File: src/rtl/phase_controller_pkg.sv
// Shared types for the phase controller: phase enum, opcode encodings,
// control-output bundle and the phase/opcode decode used by the top level.
package phase_controller_pkg;

    typedef enum logic [3:0] {
        INST_ADDR  = 4'd0,
        INST_FETCH = 4'd1,
        INST_LOAD  = 4'd2,
        IDLE       = 4'd3,
        OP_ADDR    = 4'd4,
        OP_FETCH   = 4'd5,
        ALU_OP     = 4'd6,
        STORE      = 4'd7,
        HALTED     = 4'd8
    } phase_e;

    localparam logic [2:0] OP_HLT = 3'd0;
    localparam logic [2:0] OP_SKZ = 3'd1;
    localparam logic [2:0] OP_ADD = 3'd2;
    localparam logic [2:0] OP_AND = 3'd3;
    localparam logic [2:0] OP_XOR = 3'd4;
    localparam logic [2:0] OP_LDA = 3'd5;
    localparam logic [2:0] OP_STO = 3'd6;
    localparam logic [2:0] OP_JMP = 3'd7;

    typedef struct packed {
        logic sel;
        logic rd;
        logic ld_ir;
        logic halt;
        logic inc_pc;
        logic ld_ac;
        logic ld_pc;
        logic wr;
        logic data_e;
    } ctrl_t;

    // Control values seen in INST_ADDR, which is also the reset state.
    localparam ctrl_t CTRL_RESET = 9'b1_0000_0000;

    function automatic logic is_aluop(input logic [2:0] op);
        return (op == OP_ADD) || (op == OP_AND) || (op == OP_XOR) || (op == OP_LDA);
    endfunction

    function automatic ctrl_t decode_ctrl(input phase_e ph, input logic [2:0] op,
                                          input logic zero);
        ctrl_t c;
        logic  aluop;
        c     = '0;
        aluop = is_aluop(op);
        case (ph)
            INST_ADDR:  c.sel = 1'b1;
            INST_FETCH: begin
                c.sel = 1'b1;
                c.rd  = 1'b1;
            end
            INST_LOAD, IDLE: begin
                c.sel   = 1'b1;
                c.rd    = 1'b1;
                c.ld_ir = 1'b1;
            end
            OP_ADDR: begin
                c.inc_pc = 1'b1;
                c.halt   = (op == OP_HLT);
            end
            OP_FETCH:   c.rd = aluop;
            ALU_OP: begin
                c.rd     = aluop;
                c.inc_pc = (op == OP_SKZ) && zero;
                c.ld_pc  = (op == OP_JMP);
                c.data_e = (op == OP_STO);
            end
            STORE: begin
                c.rd     = aluop;
                c.ld_ac  = aluop;
                c.ld_pc  = (op == OP_JMP);
                c.wr     = (op == OP_STO);
                c.data_e = (op == OP_STO);
            end
            HALTED:     c.halt = 1'b1;
            default:    c = '0;
        endcase
        return c;
    endfunction

endpackage

File: src/rtl/phase_counter.sv
// Three-bit free-running phase counter that wraps 7 -> 0 and freezes while
// hold_i is high.
module phase_counter (
    input  logic       clk,
    input  logic       rst_n,
    input  logic       hold_i,
    output logic [2:0] count_o
);

    logic [2:0] count_q;

    // NOTE: state registers use non-blocking assignments so every flop samples
    // pre-edge values regardless of process ordering.
    always_ff @(posedge clk or negedge rst_n) begin
        if (!rst_n) begin
            count_q <= 3'd0;
        end else if (!hold_i) begin
            count_q <= count_q + 3'd1;
        end
    end

    assign count_o = count_q;

endmodule

File: src/rtl/phase_controller.sv
// Eight-phase instruction sequencer with sticky or pulsed halt.
// Define PHASE_CTRL_REGOUT_EN to register all control outputs (same timing).
module phase_controller
    import phase_controller_pkg::*;
#(
    parameter bit HALT_STICKY = 1'b1
) (
    input  logic       clk,
    input  logic       rst,
    input  logic [2:0] opcode,
    input  logic       zero,
    output logic       sel,
    output logic       rd,
    output logic       ld_ir,
    output logic       halt,
    output logic       inc_pc,
    output logic       ld_ac,
    output logic       ld_pc,
    output logic       wr,
    output logic       data_e,
    output logic [2:0] phase
);

    logic       halted_q;
    logic       halted_d;
    logic [2:0] count;
    phase_e     state;
    ctrl_t      ctrl;

    always_ff @(posedge clk or negedge rst) begin
        if (!rst) begin
            halted_q <= 1'b0;
        end else begin
            halted_q <= halted_d;
        end
    end

    // NOTE: every combinational output gets a default first so no path
    // leaves it unassigned and infers a latch.
    always_comb begin
        state    = halted_q ? HALTED : phase_e'({1'b0, count});
        halted_d = halted_q;
        if (HALT_STICKY && (state == OP_ADDR) && (opcode == OP_HLT)) begin
            halted_d = 1'b1;
        end
    end

    // Holding on the next-state value keeps the phase frozen at OP_ADDR from
    // the very first HALTED cycle.
    phase_counter u_phase_counter (
        .clk     (clk),
        .rst_n   (rst),
        .hold_i  (halted_d),
        .count_o (count)
    );

`ifdef PHASE_CTRL_REGOUT_EN
    phase_e     state_nxt;
    logic [2:0] count_nxt;
    ctrl_t      ctrl_q;

    always_comb begin
        count_nxt = halted_d ? count : count + 3'd1;
        state_nxt = halted_d ? HALTED : phase_e'({1'b0, count_nxt});
    end

    always_ff @(posedge clk or negedge rst) begin
        if (!rst) begin
            ctrl_q <= CTRL_RESET;
        end else begin
            ctrl_q <= decode_ctrl(state_nxt, opcode, zero);
        end
    end

    assign ctrl = ctrl_q;
`else
    assign ctrl = decode_ctrl(state, opcode, zero);
`endif

    assign {sel, rd, ld_ir, halt, inc_pc, ld_ac, ld_pc, wr, data_e} = ctrl;
    assign phase = count;

endmodule

File: config.mk
export PLATFORM = asap7
export DESIGN_NAME = phase_controller
export DESIGN_NICKNAME = d
export VERILOG_FILES = /design/src/rtl/phase_controller_pkg.sv /design/src/rtl/phase_counter.sv /design/src/rtl/phase_controller.sv
export SDC_FILE = /design/constraint.sdc
export NUM_CORES = 1
export LEC_CHECK = 0
export ABC_AREA = 1
export BUFFER_PORTS_ARGS = -buffer_cell BUFx4_ASAP7_75t_R
export CAP_MARGIN = 20
export CORE_AREA = 2 2 6.1 6.3
export CORNER = WC
export CTS_CLUSTER_DIAMETER = 10
export DETAILED_ROUTE_END_ITERATION = 8
export DIE_AREA = 0 0 8.1 8.3
export SLEW_MARGIN = 20
export SYNTH_ARGS = -nofsm -noshare
export SYNTH_HDL_FRONTEND = slang
export SYNTH_SLANG_ARGS = --single-unit
File: constraint.sdc
# times in ps, capacitances in fF
create_clock -name clk -period 510 [get_ports clk]
set_input_delay 51 -clock clk [delete_from_list [all_inputs] [get_ports clk]]
set_output_delay 51 -clock clk [all_outputs]
set_load 5 [all_outputs]
# Word-level counts from Yosys, hierarchy flattened
# Index checks and enable logic that the tools add are counted.
# W data, S select, Z words.
# totals
register_bits,4
latchBits,0
mem_bits_rw,0
romBits,0
in_bits,6
out_inout_bits,12
word_cells,41
mem_count,0
# classes
addsub,1
multipliers,0
div,0
order_cmp,0
eq_ne,15
shifts,0
mux,11
bitwise_logic,0
reduce_logical,12
# op_table
op,n
$eq A4 B3 Y1 const B,4
$eq A3 B3 Y1 const B,4
$eq A4 B2 Y1 const B,2
$mux W1,7
$eq A3 B2 Y1 const B,2
$pmux W1 S2,3
$reduce_or A3 Y1,2
$eq A4 B1 Y1 const B,1
$eq A4 B4 Y1 const B,1
$logic_not A4 Y1,1
$mux W4,1
$reduce_or A2 Y1,2
$reduce_or A4 Y1,1
$add A3 B1 Y3 const B,1
$eq A3 B1 Y1 const B,1
$logic_not A3 Y1,1
$logic_or A1 B1 Y1,3
$logic_and A1 B1 Y1,2

# Logic depth before layout (Yosys ltp)
# Gate-level depths: netlist of the first run.
# logic_depth
ltp_word,5
ltp_mapped,7
ltp_nobuf,6

# Modules after synthesis
# A second synthesis of the first run with hierarchy kept.
# unflattened
cells_unflattened,44
hier_area_um2,6.065
# by_module_without_submodules
module,instances,cells_per_inst,area_per_inst_um2,seq_area_each_um2
phase_controller,1,29,3.514,0.379
phase_counter,1,15,2.552,1.137

# Least setup slack after synthesis of the first run
# Ideal clock, no wire load.
# synth_timing
kind,register to output
start,"reg u_phase_counter.count_q[2], in the netlist u_phase_counter.count_o[2]"
end,out data_e
arrival_time_ps,284.7
setup_slack_ps,174.3
path_stages_with_launch,5
path_cell_list,DFFASRHQNx1 -> INVx3 -> NAND2x1 -> NOR2x1 -> AND3x1
# synth_via
elab_chain_len,4
elab_cells_between_ends,5
# synth_lines
element,line_no,text
from (decl),phase_counter.sv:10,logic [2:0] count_q;
from (signal assigned),phase_counter.sv:18,count_q <= count_q + 3'd1;
$mux W4 (*),phase_controller.sv:41,"state = halted_q ? HALTED : phase_e'({1'b0, count});"
$eq A4 B3 Y1,phase_controller_pkg.sv:51,case (ph)
$reduce_or A2 Y1 (no line) (*),-,
$mux W1 (*),-,
to (decl),phase_controller.sv:20,"output logic data_e,"
# Mark *: on every way between the ends. The rest lies on a longest branch, timed or not.

# Worst setup path after layout of the first run
# layout_timing
start,reg halted_q
end,out ld_ac
# layout_via
elab_chain_len,3
# layout_lines
element,line_no,text
from (decl),phase_controller.sv:24,logic halted_q;
from (signal assigned),phase_controller.sv:34,halted_q <= halted_d;
$mux W4,phase_controller.sv:41,
$eq A4 B3 Y1,phase_controller_pkg.sv:51,
$mux W1,phase_controller_pkg.sv:51,
to (decl),phase_controller.sv:17,"output logic ld_ac,"
# No other way between the ends.

==> results of run 1 <==
## area by class of cell
type	count	share of cell area [%]
tap	30	10.7
tie	4	2.13
inverter	7	4.62
sequential	4	18.5
clock buffer	3	2.66
multi-input combinational	33	39.4
timing repair buffer	18	22.0
## logic make-up (layout without fill, tap and decap cells)
family	after synthesis	after routing	synth area share, %
AO/OA/AOI/OAI	4	4	7.67
XOR/XNOR	2	2	6.30
buffers and inverters	8	28	9.86
flip-flops	4	4	28.5
other	1	4	0.822
AND/OR/NAND/NOR	27	27	46.8
## report_power, final
group / switching, µW / internal, µW / leakage, µW
Combinational: 1.11 / 0.932 / 0.107
Sequential: 0 / 5.12 / 0.00977
Clock: 2.81 / 4.60 / 0.00283
## critical path, stage by stage (launching register included)
cell         delay [ps]
DFFASRHQNx1         133
INVx4                28
NOR2x2               22
AND2x2               37
AND3x1               35
BUFx4                43
## worst max-delay path by stage
stage              to  slack, ps  cells after the start
3_5_place_dp    ld_ac        164                      5
6_report        ld_ac        108                      5
4_1_cts         ld_ac        107                      5
5_1_grt         ld_ac         92                      5
3_3_place_gp    ld_ac        164                      5
2_1_floorplan  data_e        174                      4
## through the flow
step	hold WS (ps)	std cells	setup slack (ps)
global placement	52.4	95	164
global route	18.5	99	92.4
detailed placement	52.4	95	164
CTS	18.9	99	107
finish	19.8	99	108
floorplan	22.8	49	174
## state kept, by name, indices dropped and copies added, names as in the netlist
signal	cells
u_phase_counter.count_o	3
halted_q	1
## repair_timing
item                                    in CTS  in global routing
endpoints found under the setup margin       0                  0
hold buffers                                 1                  0
gates resized for setup                      0                  0
hold endpoints to repair                     4                  0
## synthesized netlist by cell type, types with 2 or more instances
cell type    count
DFFASRHQNx1      4
AND3x1           7
INVx1            5
NOR2x1           5
AO21x1           2
NAND2x1          9
AND2x2           4
## routing by layer
layer / vias to the layer above / part of all wire, % / wire (µm) / GRT usage [%]
M1: 182 / - / - / -
M2: 216 / 33 / 39 / 3.79
M3: 23 / 44 / 52 / 4.32
M4: 14 / 12 / 14 / 1.62
M5: 0 / 10 / 12 / 2.30
M6: 0 / 0 / 0 / 0
M7: - / 0 / 0 / 0
==> metrics.md, run 1 <==
| Metric | Value |
|---|---|
| Synth top area share | `between 20 and 30%` |
| 1st-iter DRT viols | `5` |
| Fmax | `around 2.5 GHz` |
| Critical Path Start Type | `register` |
| Crit-path max FO | `7` |
| Clock Path Buffers | `2` |
| Slack of the worst reg-to-reg path | `183 ps` |
| FF-to-FF path depth | `5` |
| Filler cell count | `103` |
| WL/cell | `1.20 µm` |
| Placer Congestion | `0.518` |
| Crit path kind | `register to primary output` |
| Core Util, Final | `50.7%` |
| Slew margin rel. | `60.7%` |
| Nature of the critical path endpoint | `primary output` |
| Cell area power density | `1790 nW/µm²` |
| Final Cell Area | `around 8.2 µm²` |
| Sequential cell area | `1.52 µm²` |
| Worst min path class | `input pin to async pin` |
| Post-Route WL | `between 100 and 150 µm` |
| Setup Buffers After CTS | `0` |
| Detail Route Antenna Nets | `0` |
| Worst-Margin Slew | `roughly 130 ps` |
| DIE WIDTH | `roughly 8.1 µm` |
| Final Hold Vio Count | `0` |
| Max cap viols | `0` |
| Final setup TNS | `0 ps` |
| Syn Area/Cell | `0.116 µm²` |
| R2R Path Start | `halted_q` |
| Fin nets | `77` |
| Setup violators final | `0` |
| DRT Pass-1 Iters | `3` |
| Multi-input gate area | `3.24 µm²` |
| Pwr Total | `14.7 µW` |
| CP Data Required Time | `459 ps` |
| Critical Path Start | `halted_q` |
| Distinct cells, synth | `17` |
| HPWL Detailed | `between 100 and 150 µm` |
| Commonest cells after routing, fill and taps aside | `BUFx4, NAND2x1, AND3x1` |
| Grt total ovfl | `0` |
| Top_reg_cell synth | `DFFASRHQNx1` |
| Most common cell after layout, fill and taps aside | `BUFx4` |
| Die height | `8.30 µm` |
| Ys Warns | `1` |
| H-tree level count | `1` |
| Placeable Area | `16.2 µm²` |
| Tcrit/Tclk final | `78.9%` |
| Syn-to-layout area delta | `54.2%` |
| RSZ-0062 raised after global routing | `false` |
| Mapped Area | `5.32 µm²` |
| P_leak | `0.120 µW` |
| Vias in the first global route | `453` |
| Starting Density | `32.9%` |
| VDD IR max | `293 µV` |
| Dpl cell area | `7.92 µm²` |
| Biggest area consumer among synthesized cells | `DFFASRHQNx1` |
| Port bufs | `17` |
| Layout Skew | `2.45 ps` |
| Min Tclk post-route | `402 ps` |
| Post-synth ARST share | `100%` |
| Register area share after synthesis | `28.5%` |
| First-pass GRT wire length | `202 µm` |
| Largest net degree at the start of global routing | `8` |
| N_diodes | `0` |
| Num ports | `18` |
| Critical Path AT | `~350 ps` |
| Overall Global Routing Usage | `approximately 2.4%` |
| DR vias | `435` |
| Full die area | `67.2 µm²` |
| DR vias/cell | `4.39` |
| Row count | `15` |
| CTS root buffer | `BUFx2` |
| Slew Viols, Final | `0` |
| Clock transition at the registers of the reported paths | `15 ps` |
| FF-to-FF End | `u_phase_counter.count_o[1]` |
| Worst-Skew Late Latency | `50 ps` |
| Status | `finished, final reports clean` |
| Share of layout cells above drive strength 1 | `about 42%` |
| DRC viols | `0` |
| CTS tree | `done` |
| Synth Register Bits | `4` |
| Cts bufs inserted | `3` |
| CTS sink count | `4` |
| Syn Inst Count | `46` |
| Top cells by area, synth | `DFFASRHQNx1, NAND2x1, AND3x1` |
(Power assumes the default switching activity.)
==> run 2, diff against run 1 <==
- ABC_AREA: 1 -> 0
- clock period: 510 -> 329 ps (I/O delays scaled with it)
==> run 2 against run 1 <==
  * First-iteration DRC count up 40%
  * The flow now finishes with violations (setup timing)
  * Core utilization up 4.2 points
  * Hold slack worse by 16 ps
  * Power rose to 11 times the previous value
  * Clock skew down 0.66 ps
  * Critical endpoint is now wr
  * Sequential cell count unchanged
  * Synthesized area down 13%
  * Global-route usage up 0.052 points
  * Cell area up 8.3%
  * Routed wire length up 5.9%
==> metrics.md, run 2 <==
| Metric | Value |
|---|---|
| Clock transition at the registers of the reported paths | `15 ps` |
| CTS tree | `done` |
| Commonest cells after routing, fill and taps aside | `BUFx2, BUFx4, BUFx6f` |
| M2 wire length | `47 µm` |
| Die height | `about 8.3 µm` |
| Slew margin rel. | `74.1%` |
| N_diodes | `0` |
| Pwr Total | `approximately 160 µW` |
| DR vias/cell | `between 4 and 5` |
| Largest register FFs | `3` |
| Largest net degree at the start of global routing | `7` |
| Syn Inst Count | `35` |
| Vias in the first global route | `456` |
| Synth top cells by count | `DFFASRHQNx1, INVx2, NOR2x1, AND3x1` |
| Overall Global Routing Usage | `2.45%` |
| Ys Warns | `1` |
| Syn Area/Cell | `0.133 µm²` |
| Distinct cells, synth | `20` |
| Failing checks | `setup timing` |
| Worst-Margin Slew | `just over 80 ps` |
| Critical Path AT | `roughly 320 ps` |
| Post-Route WL | `126 µm` |
| Setup violators final | `7` |
| Synth top area share | `between 30% and 40%` |
| Syn-to-layout area delta | `91.2%` |
| Filler cell count | `103` |
| H-tree level count | `1` |
| DIE WIDTH | `just over 8 µm` |
| Share of layout cells above drive strength 1 | `67.6%` |
| Top cells by area, synth | `DFFASRHQNx1, NOR2x1, XNOR2x1` |
| Grt total ovfl | `0` |
| P_leak | `~0.12 µW` |
| DRT Pass-1 Iters | `2` |
| Highest routed layer | `M5` |
| Starting Density | `28.7%` |
| Post-synth ARST share | `100%` |
| Nature of the critical path endpoint | `primary output` |
| Row count | `15` |
| Mapped Area | `4.65 µm²` |
| Top_reg_cell synth | `DFFASRHQNx1` |
| M4 wire length | `11 µm` |
| Most common cell after layout, fill and taps aside | `BUFx2` |
| Status | `finished, violations left` |
| DRC viols | `0` |
| Port bufs | `17` |
| CP Data Required Time | `296 ps` |
| Synth Register Bits | `4` |
| Min Tclk post-route | `approximately 350 ps` |
| Worst-Skew Late Latency | `49 ps` |
| Final Hold Vio Count | `0` |
| Crit path kind | `register to primary output` |
| Layout Skew | `1.79 ps` |
| Cts bufs inserted | `3` |
| M3 Wirelength | `60 µm` |
| CTS root buffer | `BUFx2` |
| Crit-path max FO | `5` |
| Tcrit/Tclk final | `107%` |
| Fin nets | `76` |
| Cell area power density | `about 18000 nW/µm²` |
| VDD IR max | `~4200 µV` |
| Detail Route Antenna Nets | `0` |
| Multi-input gate area | `2.64 µm²` |
| Placer Congestion | `0.471` |
| Fmax | `roughly 2.8 GHz` |
| HPWL Detailed | `about 110 µm` |
| WL/cell | `1.29 µm` |
| Final setup TNS | `-108 ps` |
| DR vias | `437` |
| Slew Viols, Final | `0` |
| RSZ-0062 raised after global routing | `true` |
| Num ports | `18` |
| CTS sink count | `4` |
| Biggest area consumer among synthesized cells | `DFFASRHQNx1` |
| Worst min path class | `input pin to async pin` |
| Sequential cell area | `1.52 µm²` |
| Max cap viols | `0` |
| Worst Setup Slack, final | `-24.1 ps` |
| 1st-iter DRT viols | `7` |
| First-pass GRT wire length | `210 µm` |
| Critical Path Start Type | `register` |
| Full die area | `67.2 µm²` |
| Clock Path Buffers | `2` |
| Register area share after synthesis | `between 30% and 40%` |
| Placeable Area | `16.2 µm²` |
run 2: changes by cell type after synthesis, moves of 2 or more:
cell and delta:
INVx2 +4, INVx1 -4, AND3x1 -4, AO21x1 -2, NAND2x1 -8, AND2x2 -2
XNOR2x1 +2, OA21x2 +2
run 2: timing repair:
| item | 4_1_cts | 5_1_grt |
|---|---|---|
| gates resized for setup | 24 | 0 |
| hold buffers | 1 | 0 |
| pin swaps | 4 | 1 |
| setup buffers | 4 | 0 |
| hold endpoints to repair | 4 | 0 |
| setup endpoints to repair | 8 | 8 |
run 2: cell type report:
type / instances / share of cell area [%]
inverters: 7 / 4.92
clock buffers: 3 / 2.46
repair buffers: 28 / 34.1
well taps: 30 / 9.84
tie cells: 4 / 1.97
multi-input cells: 22 / 29.7
flip-flops and latches: 4 / 17.0
run 2: critical path: stages (launching register included):
cell	delay (ps)
DFFASRHQNx1	117
OR5x2	102
NOR2x2	21
BUFx6f	29
run 2: power by group:
part | switching [µW] | internal (µW)
logic | 56.6 | 61.3
registers | 8.29 | 21.2
clock network | 4.27 | 7.13
run 2: routing by layer:
| layer | vias up | global-route usage [%] |
|---|---|---|
| M7 | - | 0 |
| M2 | 229 | 4.41 |
| M5 | 0 | 1.49 |
| M1 | 175 | - |
| M6 | 0 | 0 |
| M4 | 8 | 0.960 |
| M3 | 25 | 5.11 |
run 2: worst paths after layout:
| kind | from | to | slack (ps) | cells past startpoint |
|---|---|---|---|---|
| max in group asynchronous | rst | u_phase_counter.count_o[1] | 310 | 2 |
| worst min-delay path | rst | u_phase_counter.count_o[2] | 3 | 2 |
| worst min register to register | halted_q | halted_q | 129 | 2 |
| min in group clk | opcode[0] | halted_q | 85 | 4 |
| worst max register to register | u_phase_counter.count_o[1] | u_phase_counter.count_o[2] | 17 | 5 |
| worst max-delay path | u_phase_counter.count_o[2] | wr | -24 | 3 |
run 2: per-stage QoR:
step / worst slack, ps / std cells / instance area (µm²) / hold slack, ps / utilization, %
floorplan: 3.24 / 38 / 4.78 / 4.65 / -
global placement: 8.63 / 90 / 7.76 / 34.6 / 47.9
detailed placement: 6.96 / 90 / 7.76 / 34.8 / 47.9
CTS: -25.8 / 98 / 8.89 / 3.46 / 55.0
global route: -31.5 / 98 / 8.89 / 2.82 / 55.0
finish: -24.1 / 98 / 8.89 / 3.43 / 55.0
run 2: kinds of logic after synthesis:
kind of cell / synth area share [%]
other cells: 0.940
xor+xnor: 11.0
simple gates: 32.3
flops: 32.6
compound gates: 11.0
buf+inv: 12.2
==> run 3, diff against run 2 <==
--- a/config.mk
+++ b/config.mk
@@ -14,4 +14,5 @@
 export DETAILED_ROUTE_END_ITERATION = 8
 export DIE_AREA = 0 0 8.1 8.3
+export GPL_ROUTABILITY_DRIVEN = 0
 export SLEW_MARGIN = 20
 export SYNTH_ARGS = -nofsm -noshare
==> constraint.sdc (replaced) <==
# times in ps, capacitances in fF
create_clock -name clk -period 329 [get_ports clk]
set_input_delay 32.9 -clock clk [delete_from_list [all_inputs] [get_ports clk]]
set_output_delay 32.9 -clock clk [all_outputs]
set_load 1 [all_outputs]
==> run 3 against run 2 <==
  * The run still ends with setup timing unresolved
  * Fmax increased by 0.95%
  * Sequential share of layout area decreased by 0.67 points
  * Final cell count increased by 4.1%
  * Critical endpoint unchanged
==> metrics.md, run 3 (synthesis results as in run 2) <==
| Metric | Value |
|---|---|
| Syn-to-layout area delta | `99.1%` |
| Largest net degree at the start of global routing | `8` |
| CTS sink count | `4` |
| Final Hold Vio Count | `0` |
| Status | `finished, violations left` |
| Crit-path leading delay family | `simple AND/OR/NAND/NOR gates` |
| Crit path kind | `register to primary output` |
| Commonest cells after routing, fill and taps aside | `BUFx2, BUFx4, BUFx6f` |
| DRT Pass-1 Iters | `2` |
| 1st-iter DRT viols | `6` |
| Slew Viols, Final | `0` |
| DRC viols | `0` |
| Port bufs | `17` |
| Final setup TNS | `-65.3 ps` |
| Final Cell Area | `9.26 µm²` |
| Largest register FFs | `3` |
| Row count | `15` |
| Max cap viols | `0` |
| Slack of the worst reg-to-reg path | `~20 ps` |
| Worst-Margin Slew | `85.6 ps` |
| Layout Skew | `between 1.5 and 2 ps` |
| Share of layout cells above drive strength 1 | `70.8%` |
| Post-Route WL | `about 130 µm` |
| Slew margin rel. | `73.2%` |
| H-tree level count | `1` |
| First-pass GRT wire length | `228 µm` |
| Fin nets | `80` |
| Crit-path max FO | `7` |
| RSZ-0062 raised after global routing | `true` |
| Cell area power density | `15200 nW/µm²` |
| Starting Density | `28.7%` |
| Clock transition at the registers of the reported paths | `about 14 ps` |
| WL/cell | `around 1.3 µm` |
| Critical Path Start Type | `register` |
| Placeable Area | `16.2 µm²` |
| Worst min path class | `input pin to async pin` |
| HPWL Detailed | `111 µm` |
| Cells along the critical path | `OR5x2, NOR2x2, BUFx6f` |
| CTS root buffer | `BUFx2` |
| Num ports | `18` |
| N_diodes | `0` |
| R2R Path Start | `u_phase_counter.count_o[1]` |
| Full die area | `roughly 67 µm²` |
| Clock Path Buffers | `2` |
| Tcrit/Tclk final | `106%` |
| Filler cell count | `86` |
| Critical Path AT | `317 ps` |
| DR vias/cell | `4.37` |
| P_leak | `between 0.1 and 0.15 µW` |
| Die height | `8.30 µm` |
| WP depth | `3` |
| FF-to-FF path depth | `4` |
| Cts bufs inserted | `3` |
| Detail Route Antenna Nets | `0` |
| FF-to-FF End | `u_phase_counter.count_o[2]` |
| DIE WIDTH | `8.10 µm` |
| Worst Setup Slack, final | `-20.8 ps` |
| Bufs and invs on worst path | `1` |
| VDD IR max | `4750 µV` |
| Worst-Skew Late Latency | `49 ps` |
| Vias in the first global route | `~480` |
| Most common cell after layout, fill and taps aside | `BUFx2` |
| Overall Global Routing Usage | `2.64%` |
| CP Data Required Time | `296 ps` |
| DR vias | `~450` |
| Failing checks | `setup timing` |
| CTS tree | `done` |
| Grt total ovfl | `0` |
| Crit-path max cell delay | `about 120 ps` |
| Dpl cell area | `around 7.6 µm²` |
| Fmax | `around 2.9 GHz` |
| CP max stage cell | `DFFASRHQNx1` |
| Setup violators final | `4` |
| Min Tclk post-route | `350 ps` |
| Nature of the critical path endpoint | `primary output` |
run 3: how the worst max path moves through the flow:
stage / endpoint / slack [ps] / start
2_1_floorplan: halted_q / 43 / u_phase_counter.count_o[2]
3_3_place_gp: wr / 24 / halted_q
3_5_place_dp: wr / 24 / halted_q
4_1_cts: wr / -21 / u_phase_counter.count_o[1]
5_1_grt: wr / -30 / u_phase_counter.count_o[2]
6_report: wr / -21 / u_phase_counter.count_o[1]
run 3: per-layer routing:
layer	track usage [%]	wire length [µm]	up-vias	share of wire, %
M5	1.12	6	0	4.5
M2	4.61	45	231	34
M1	-	-	183	-
M6	0	0	0	0
M7	0	0	-	0
M3	5.39	65	24	49
M4	1.80	15	8	11
run 3: area by class of cell:
class / instances / area (µm²) / area share [%]
clock buffer: 3 / 0.219 / 2.36
inverter: 7 / 0.423 / 4.57
multi-input combinational: 22 / 2.81 / 30.4
sequential: 4 / 1.52 / 16.4
tap: 30 / 0.875 / 9.45
tie: 4 / 0.175 / 1.89
timing repair buffer: 32 / 3.24 / 35.0
run 3: repair_timing:
item | in CTS | in global routing
setup buffers | 9 | 0
pin swaps | 5 | 1
endpoints found under the setup margin | 8 | 8
gates resized for setup | 18 | 2
hold buffers | 1 | 0
endpoints found under the hold margin | 4 | 0
run 3: per-stage QoR:
step | total power, µW | std cells | util (%) | worst slack, ps | hold slack [ps]
2_1_floorplan | 72.7 | 38 | - | 43.4 | 4.65
3_3_place_gp | 105 | 89 | 47.0 | 24.2 | 34.7
3_5_place_dp | 106 | 89 | 47.0 | 23.5 | 34.8
4_1_cts | 142 | 102 | 56.9 | -21.3 | 3.15
5_1_grt | 148 | 102 | 57.2 | -30.4 | 2.72
6_report | 141 | 102 | 57.2 | -20.8 | 3.81
run 3: power breakdown:
part	internal, µW	leakage [µW]	switching [µW]
clock	7.12	0.00283	3.97
combinational	62.0	0.113	38.4
sequential	21.2	0.0100	8.25
